File: src/rtl/axi_wr_arb_2to1.sv
// ---------------------------------------------------------------------------
// axi_wr_arb_2to1
//
// Burst-granular round-robin arbiter driving the select of a 2:1 AXI4 write
// mux that shares one memory write port between two writers. AW, W and B
// traffic is observed on the shared master side. The select only changes
// once no write burst data is in flight. The AW gate (aw_en) throttles the
// current owner at hand-over and bounds the number of outstanding bursts.
//
// Parameters
//   C_MAX_BURSTS       AW bursts granted per tenure before forced hand-over (>=1)
//   C_MAX_OUTSTANDING  AW accepted whose W last has not yet completed (>=1)
//
// Ports
//   clk          clock
//   rst          asynchronous active-high reset
//   s00_awvalid  requester 0 AW valid (also its request)
//   s01_awvalid  requester 1 AW valid (also its request)
//   m_awready    shared master AW ready
//   m_wvalid     shared master W valid
//   m_wready     shared master W ready
//   m_wlast      shared master W last
//   m_bvalid     shared master B valid (bready tied high)
//   sel          registered mux select, 0 = s00, 1 = s01
//   aw_en        registered AW gate, ANDed into muxed awvalid/awready
//   busy         arbiter is not idle
//   err          sticky protocol error (W last or B without a pending burst)
//
// Build option
//   AXI_WR_ARB_BRESP_WAIT_EN  when defined, B responses are counted and the
//                             hand-over also waits for all outstanding B, so
//                             every B reaches the requester that issued it.
// ---------------------------------------------------------------------------
module axi_wr_arb_2to1 #(
   parameter int C_MAX_BURSTS      = 16,
   parameter int C_MAX_OUTSTANDING = 8
) (
   input  logic clk,
   input  logic rst,
   input  logic s00_awvalid,
   input  logic s01_awvalid,
   input  logic m_awready,
   input  logic m_wvalid,
   input  logic m_wready,
   input  logic m_wlast,
   input  logic m_bvalid,
   output logic sel,
   output logic aw_en,
   output logic busy,
   output logic err
);

   localparam int WP_W = $clog2(C_MAX_OUTSTANDING + 1);
   localparam int BC_W = $clog2(C_MAX_BURSTS + 1);

   localparam logic [WP_W-1:0] WP_MAX  = WP_W'(C_MAX_OUTSTANDING);
   localparam logic [BC_W-1:0] BC_LAST = BC_W'(C_MAX_BURSTS - 1);

   typedef enum logic [1:0] {
      ST_IDLE  = 2'd0,
      ST_GRANT = 2'd1,
      ST_DRAIN = 2'd2
   } state_t;

   state_t            state_q, state_d;
   logic              sel_q, sel_d;
   logic              last_sel_q, last_sel_d;
   logic              aw_en_q, aw_en_d;
   logic              err_q, err_d;
   logic [WP_W-1:0]   w_pend_q, w_pend_d;
   logic [BC_W-1:0]   burst_cnt_q, burst_cnt_d;

   logic              cur_req;
   logic              oth_req;
   logic              aw_hs;
   logic              w_hs;
   logic              w_err;
   logic              b_err;
   logic              b_idle;

   // Requests seen relative to the current owner.
   assign cur_req = sel_q ? s01_awvalid : s00_awvalid;
   assign oth_req = sel_q ? s00_awvalid : s01_awvalid;

   assign aw_hs = aw_en_q & cur_req & m_awready;
   assign w_hs  = m_wvalid & m_wready & m_wlast;

   // -----------------------------------------------------------------------
   // Bursts whose AW was accepted but whose W last has not completed.
   // A W last with nothing pending is a protocol violation: hold at zero
   // and flag it. AW and W last together cancel (a legal zero-latency
   // burst), so no error is raised in that case.
   // -----------------------------------------------------------------------
   always_comb begin
      w_pend_d = w_pend_q;
      w_err    = 1'b0;
      if (aw_hs && !w_hs) begin
         w_pend_d = w_pend_q + WP_W'(1);
      end else if (w_hs && !aw_hs) begin
         if (w_pend_q == '0) begin
            w_err = 1'b1;
         end else begin
            w_pend_d = w_pend_q - WP_W'(1);
         end
      end
   end

`ifdef AXI_WR_ARB_BRESP_WAIT_EN
   // -----------------------------------------------------------------------
   // Bursts whose data completed but whose B has not returned. Only
   // w_pend is bounded by aw_en, so this counter gets extra headroom and
   // saturates instead of wrapping if the slave stalls B for a long time.
   // -----------------------------------------------------------------------
   localparam int              BP_W   = WP_W + 2;
   localparam logic [BP_W-1:0] BP_MAX = '1;

   logic [BP_W-1:0] b_pend_q, b_pend_d;
   logic            b_hs;

   assign b_hs = m_bvalid;

   always_comb begin
      b_pend_d = b_pend_q;
      b_err    = 1'b0;
      if (w_hs && !b_hs) begin
         if (b_pend_q != BP_MAX) begin
            b_pend_d = b_pend_q + BP_W'(1);
         end
      end else if (b_hs && !w_hs) begin
         if (b_pend_q == '0) begin
            b_err = 1'b1;
         end else begin
            b_pend_d = b_pend_q - BP_W'(1);
         end
      end
   end

   assign b_idle = (b_pend_q == '0);

   always_ff @(posedge clk or posedge rst) begin
      if (rst) begin
         b_pend_q <= '0;
      end else begin
         b_pend_q <= b_pend_d;
      end
   end
`else
   // B is not part of the hand-over decision in this build.
   logic unused_bvalid;
   assign unused_bvalid = m_bvalid;
   assign b_err         = 1'b0;
   assign b_idle        = 1'b1;
`endif

   assign err_d = err_q | w_err | b_err;

   // -----------------------------------------------------------------------
   // Tenure state machine.
   // -----------------------------------------------------------------------
   always_comb begin
      state_d     = state_q;
      sel_d       = sel_q;
      last_sel_d  = last_sel_q;
      burst_cnt_d = burst_cnt_q;

      case (state_q)
         ST_IDLE: begin
            if (s00_awvalid || s01_awvalid) begin
               // On a tie the requester that did not own the last tenure wins.
               sel_d       = (s00_awvalid && s01_awvalid) ? ~last_sel_q : s01_awvalid;
               burst_cnt_d = '0;
               state_d     = ST_GRANT;
            end
         end

         ST_GRANT: begin
            if (aw_hs) begin
               burst_cnt_d = burst_cnt_q + BC_W'(1);
            end
            // Tenure ends on the last allowed burst, or when the owner goes
            // quiet while the other side waits. With nobody asking, the
            // owner keeps the port so a returning owner pays no bubble.
            if ((aw_hs && (burst_cnt_q == BC_LAST)) || (!cur_req && oth_req)) begin
               state_d = ST_DRAIN;
            end
         end

         ST_DRAIN: begin
            if ((w_pend_q == '0) && b_idle) begin
               last_sel_d = sel_q;
               state_d    = ST_IDLE;
            end
         end

         default: begin
            state_d = ST_IDLE;
         end
      endcase

      // Registered from the updated count, so the gate is already low in
      // the cycle that would otherwise exceed the outstanding limit.
      aw_en_d = (state_d == ST_GRANT) && (w_pend_d < WP_MAX);
   end

   always_ff @(posedge clk or posedge rst) begin
      if (rst) begin
         state_q     <= ST_IDLE;
         sel_q       <= 1'b0;
         last_sel_q  <= 1'b1;
         aw_en_q     <= 1'b0;
         err_q       <= 1'b0;
         w_pend_q    <= '0;
         burst_cnt_q <= '0;
      end else begin
         state_q     <= state_d;
         sel_q       <= sel_d;
         last_sel_q  <= last_sel_d;
         aw_en_q     <= aw_en_d;
         err_q       <= err_d;
         w_pend_q    <= w_pend_d;
         burst_cnt_q <= burst_cnt_d;
      end
   end

   assign sel   = sel_q;
   assign aw_en = aw_en_q;
   assign busy  = (state_q != ST_IDLE);
   assign err   = err_q;

endmodule

File: config.mk
export PLATFORM = ihp-sg13g2
export DESIGN_NAME = axi_wr_arb_2to1
export DESIGN_NICKNAME = d
export VERILOG_FILES = /design/src/rtl/axi_wr_arb_2to1.sv
export SDC_FILE = /design/constraint.sdc
export NUM_CORES = 1
export LEC_CHECK = 0
export BUFFER_PORTS_ARGS = -buffer_cell sg13g2_buf_1
export CAP_MARGIN = 40
export CORE_MARGIN = 20
export CORE_UTILIZATION = 35
export CTS_CLUSTER_SIZE = 7
export DETAILED_ROUTE_END_ITERATION = 8
export PLACE_DENSITY_LB_ADDON = 0.12
export SYNTH_ARGS = -nofsm -noshare
export SYNTH_HDL_FRONTEND = slang
export SYNTH_SLANG_ARGS = --single-unit
File: constraint.sdc
create_clock -name clk -period 1.45 [get_ports clk]
set_clock_uncertainty 0.1 [all_clocks]
set_input_delay 0.2175 -clock clk [delete_from_list [all_inputs] [get_ports clk]]
set_output_delay 0.2175 -clock clk [all_outputs]
set_load 0.01 [all_outputs]
==> results of run 1 <==
==> per-layer routing <==
layer	global-route usage	wire (um)	vias up
Metal1	-	-	435
Metal2	0.0885	1510	374
Metal3	0.0662	1460	8
Metal4	0	51	0
Metal5	0	0	-
==> cell type report <==
class | count | area, um2
Multi-Input combinational cell | 83 | 864
Clock inverter | 1 | 5.44
Inverter | 6 | 32.7
Fill cell | 297 | 2630
Sequential cell | 15 | 735
Timing Repair Buffer | 18 | 132
Clock buffer | 5 | 45.4
==> synthesized netlist by cell type (all sizes together) (4+ instances only) <==
cell | count | area share
nor3 | 4 | 0.021
nand2 | 8 | 0.034
nand3 | 11 | 0.059
dfrbpq | 15 | 0.43
nor2b | 4 | 0.024
buf | 4 | 0.039
nor2 | 5 | 0.021
nand2b | 7 | 0.037
and4 | 4 | 0.036
a21o | 8 | 0.060
o21ai | 10 | 0.053
inv | 6 | 0.019
nand4 | 4 | 0.026
==> critical path, stage by stage (launching register included) <==
cell and delay (ps):
dfrbpq_1 200, mux2_1 240, and4_1 150, a221oi_1 220
and3_1 160
==> cell usage in the layout, fill, tap and decap left out <==
master    Yosys  final
mux2_1        3      3
or2_1         1      1
a21o_1        8      8
nand4_1       4      4
nand3_1      11     11
nor2b_1       3      3
nand2b_1      7      7
a22oi_1       1      1
inv_1         6      7
and4_1        2      2
buf_2         2      6
o21ai_1      10     10
nor3_1        4      4
nand2_1       8      8
nand3b_1      2      2
a21oi_1       3      3
nor2_1        5      5
dfrbpq_1     15     15
a221oi_1      1      1
and3_1        1      1
and4_2        2      2
nor2b_2       1      1
buf_1         0     17
nor4_2        1      1
xor2_1        1      1
and2_1        3      3
xnor2_1       1      1
==> metrics by stage <==
step | instances | instance area [um2]
floorplan | 108 | 1700
global placement | 122 | 1760
detailed placement | 122 | 1760
CTS | 128 | 1810
global route | 128 | 1810
finish | 128 | 1810
==> flip-flops by register name, indices dropped and copies added, names as in the netlist <==
signal,flops
sel,1
burst_cnt_q,5
state_q,2
err,1
w_pend_q,4
last_sel_q,1
aw_en,1
==> where the power goes <==
part / total, mW / internal (mW) / switching (mW)
logic: 0.501 / 0.225 / 0.277
clock network: 0.168 / 0.0702 / 0.0973
registers: 0.864 / 0.770 / 0.0949
total: 1.53 / 1.06 / 0.469
==> worst paths after layout <==
kind | from | to | slack [ps]
min in group asynchronous | rst | aw_en$_DFF_PP0_ | 330
max in group asynchronous | rst | sel$_DFFE_PP0P_ | 700
setup / recovery | sel$_DFFE_PP0P_ | aw_en$_DFF_PP0_ | 280
hold / removal | err$_DFF_PP0_ | err$_DFF_PP0_ | 190
setup reg to reg | sel$_DFFE_PP0P_ | aw_en$_DFF_PP0_ | 280
hold reg to reg | err$_DFF_PP0_ | err$_DFF_PP0_ | 190
==> logic make-up (layout without fill, tap and decap cells) <==
group | after synthesis | in the layout | share of synthesized area
simple gates | 55 | 55 | 0.316
compound gates | 23 | 23 | 0.144
flops | 15 | 15 | 0.433
buf+inv | 10 | 30 | 0.0578
mux | 3 | 3 | 0.0321
xor+xnor | 2 | 2 | 0.0171
==> results by group, run 1 <==
Timing
  • Worst setup margin: 279 ps
  • Fmax: 0.854 GHz
  • Final Max Slew Viols: 0
  • Tcrit/Tclk final: 0.808
  • Worst Max-Slew Pin Slew: 272 ps
  • Slew headroom: 0.892
  • Total negative slack: 0 ps
  • RSZ-0062 raised after global routing: no
  • Hold_ws: 188 ps
  • # setup viols final: 0
  • Fin crit period: 1170 ps
  • Fin. Hold Viols: 0
  • Pins over their fanout limit: 0

Die
  • Initial Utilization: 0.382
  • Core area: 4440 um2
  • Die area: 12,000 um2
  • Cell row count: 17
  • Die width: 110 um
  • Well-tap cell count: 0
  • IO Count: 13
  • Die Height: 110 um

Logic synthesis
  • Warnings, synthesis: 1
  • FF+latch count, synth: 15
  • Distinct cells, synth: 27
  • Post-Syn Nets: 117
  • Seq/Total Area, Yosys: 0.433
  • Synth Flop Type: dfrbpq_1
  • Synthesized area per cell: 15.7 um2
  • Cells after Synth: 108
  • Synthesized area: 1700 um2

Route
  • Vias: 817
  • DRC Markers: 0
  • Routed vias/inst: 6.38
  • ANT nets after route: 0
  • Iteration-0 DRC count of the detailed router: 28
  • Routed Wire Length: 3020 um
  • Wire per inst: 23.6 um
  • Drt pass-1 iters: 4

CTS
  • Clk sink count: 15
  • Htree depth: 2
  • Clock Tree Buf Depth: 2
  • Post-CTS Resized: 0
  • Root buf cell: buf_2
  • Later-pin clock latency in the skew report: 190 ps
  • CTS buffer count: 5
  • Post-CTS setup buffers: 0
  • CTS tree: built
  • Hold buffer count at CTS: 0
  • Worst-path clk slew: 50 ps

Final layout
  • Layout cell share with drive strength beyond 1: 0.0781
  • Post-layout util: 0.408
  • Synth-to-layout area growth: 6.95%
  • NumNets Final: 138
  • ANT cells: 0

Critical path
  • Critical path peak fanout: 8
  • Crit path arrival time: 1140 ps
  • Critical Path Start Type: flip-flop
  • CP Capture Type: flip-flop
  • Required time of the critical path: 1420 ps
  • Critical path class: reg2reg
  • R2r worst-path depth: 4

Global routing
  • Gr ovfl total: 0
  • Largest net degree at the start of global routing: 9
  • All-layer global routing usage: 0.0380
  • Global-route wire length before repair: 5000 um
  • Initial antenna violation count: 0
  • Vias in the first global route: 874

Power
  • Power Total: 1.53 mW
  • Pleak: 168 nW
  • Power Density: 845 nW/um2
  • VDD IR-drop max: 4280 uV

Status
  • Status: finished clean

Hold path
  • Worst hold path cell count: 1
  • Worst Hold Class: reg2reg

Placed design
  • Hpwl dp: 2200 um
  • Global placer's final weighted congestion: 0.477
  • Buffers on Ports: 11
  • Place WS: 155 ps

Flow run
  • Max-cap violations: 0
Note: power is estimated with default switching activity, not from simulation.
==> inputs of run 2 (changes only) <==
clock period = 1.23 ns   (was 1.45 ns; I/O delays follow)
==> results by group, run 2 (synthesized netlist as in run 1, its figures left out) <==
Timing
  • # setup viols final: 0
  • Fmax: 0.874 GHz
  • Worst Max-Slew Pin Slew: 284 ps
  • Tcrit/Tclk final: 0.930
  • Final Max Slew Viols: 0
  • Hold_ws: 182 ps
  • Slew headroom: 0.887
  • Worst setup margin: 85.7 ps
  • Fin. Hold Viols: 0
  • Fin crit period: 1140 ps
  • Pins over their fanout limit: 0
  • Total negative slack: 0 ps

Final layout
  • Layout cell share with drive strength beyond 1: 0.0977
  • Commonest non-fill, non-tap cell in the layout: buf_1
  • Top flop regs: burst_cnt_q x5, w_pend_q x4, state_q x2
  • Synth-to-layout area growth: 10.6%
  • Post-route cell area: 1880 um2
  • NumNets Final: 143
  • Reg with most FFs: burst_cnt_q
  • Post-layout util: 0.422
  • Filler cells: 291
  • Most frequent cells in the layout: 20 x buf_1, 15 x dfrbpq_1, 11 x nand3_1
  • Largest register FFs: 5
  • ANT cells: 0
  • Fin cells: 133

Critical path
  • Crit-path slowest cell: and4_2
  • Required time of the critical path: 1190 ps
  • WP buf/inv: 1
  • Critical Path Start Type: flip-flop
  • Critical path peak fanout: 5
  • R2r worst-path depth: 5
  • Crit path arrival time: 1100 ps
  • Crit. path cell count: 5
  • Critical path class: reg2reg
  • CP Capture Type: flip-flop
  • Worst path top cell family by delay: multiplexers
  • Critical-path cell list: mux2_2 -> buf_8 -> and4_2 -> mux2_1 -> a21o_1
  • Worst stage delay on the critical path: 200 ps

Route
  • Wire per inst: 22.8 um
  • Vias: 853
  • Routed vias/inst: 6.41
  • Routed Wire Length: 3040 um
  • Drt pass-1 iters: 4
  • DRC Markers: 0
  • ANT nets after route: 0
  • Iteration-0 DRC count of the detailed router: 66

CTS
  • Clock Tree Buf Depth: 2
  • CTS tree: built
  • Hold buffer count at CTS: 0
  • Worst-path clk slew: 40 ps
  • Root buf cell: buf_2
  • Clk sink count: 15
  • CTS buffer count: 5
  • Htree depth: 2
  • Later-pin clock latency in the skew report: 170 ps

Global routing
  • Vias in the first global route: 830
  • Metal2 Usage GRT: 0.0916
  • Gr ovfl total: 0
  • Global-route wire length before repair: 5000 um
  • All-layer global routing usage: 0.0373
  • Initial antenna violation count: 0
  • Metal4 Resource Use GR: 0
  • Metal3 Use GR: 0.0614
  • Largest net degree at the start of global routing: 9
  • Grt peak-use layer: Metal2

Power
  • VDD IR-drop max: 11,400 uV
  • Pleak: 165 nW
  • Power Total: 1.83 mW
  • Power Density: 978 nW/um2

Placed design
  • Hpwl dp: 2300 um
  • Area after DPL: 1790 um2
  • Place WS: 44.9 ps
  • Post-Place Cells: 125
  • Global placer's final weighted congestion: 0.479
  • Buffers on Ports: 11

Die
  • Die Height: 110 um
  • Core area: 4440 um2
  • Cell row count: 17
  • Initial Utilization: 0.382
  • IO Count: 13
  • Die width: 110 um
  • Well-tap cell count: 0
  • Die area: 12,000 um2

Flow run
  • Max-cap violations: 0

Hold path
  • Worst hold path cell count: 1
  • Worst Hold Class: reg2reg

Status
  • Status: finished clean
run 2: cell count changes in the layout (fill, tap and decap cells not counted):
| cell | before | now |
|---|---|---|
| mux2_2 | 0 | 1 |
| buf_4 | 0 | 1 |
| mux2_1 | 3 | 2 |
| buf_8 | 0 | 1 |
| buf_1 | 17 | 20 |
run 2: area by class of cell:
cell class,count,area (um2),area share
Multi-Input combinational cell,83,865,0.461
Clock buffer,5,45.4,0.0242
Sequential cell,15,735,0.392
Timing Repair Buffer,23,192,0.103
Clock inverter,1,5.44,0.00290
Inverter,6,32.7,0.0174
run 2: power by group:
group          switching, mW  internal [mW]
registers             0.0961          0.907
logic                  0.349          0.294
clock network          0.104         0.0827
total                  0.550           1.28
run 2: layer usage:
metal   share of wire  wire length, um
Metal5              0                0
Metal2           0.52             1580
Metal4          0.018               56
Metal3           0.46             1400
run 2: worst paths after layout:
check | startpoint | to | slack (ps)
min in group asynchronous | rst | last_sel_q$_DFFE_PP1P_ | 280
worst min-delay path | err$_DFF_PP0_ | err$_DFF_PP0_ | 180
worst min register to register | err$_DFF_PP0_ | err$_DFF_PP0_ | 180
worst max register to register | sel$_DFFE_PP0P_ | w_pend_q[2]$_DFFE_PP0P_ | 90
worst max-delay path | sel$_DFFE_PP0P_ | w_pend_q[2]$_DFFE_PP0P_ | 90
max in group asynchronous | rst | sel$_DFFE_PP0P_ | 560
run 2: worst reg2reg max path, stage by stage, from the launching register on:
cell      delay, ps
dfrbpq_1        190
mux2_2          180
buf_8            90
and4_2          200
mux2_1          170
a21o_1          110
run 2: repair_timing:
item,4_1_cts,5_1_grt
setup buffers,0,2
gates resized for setup,0,1
endpoints found under the setup margin,0,4
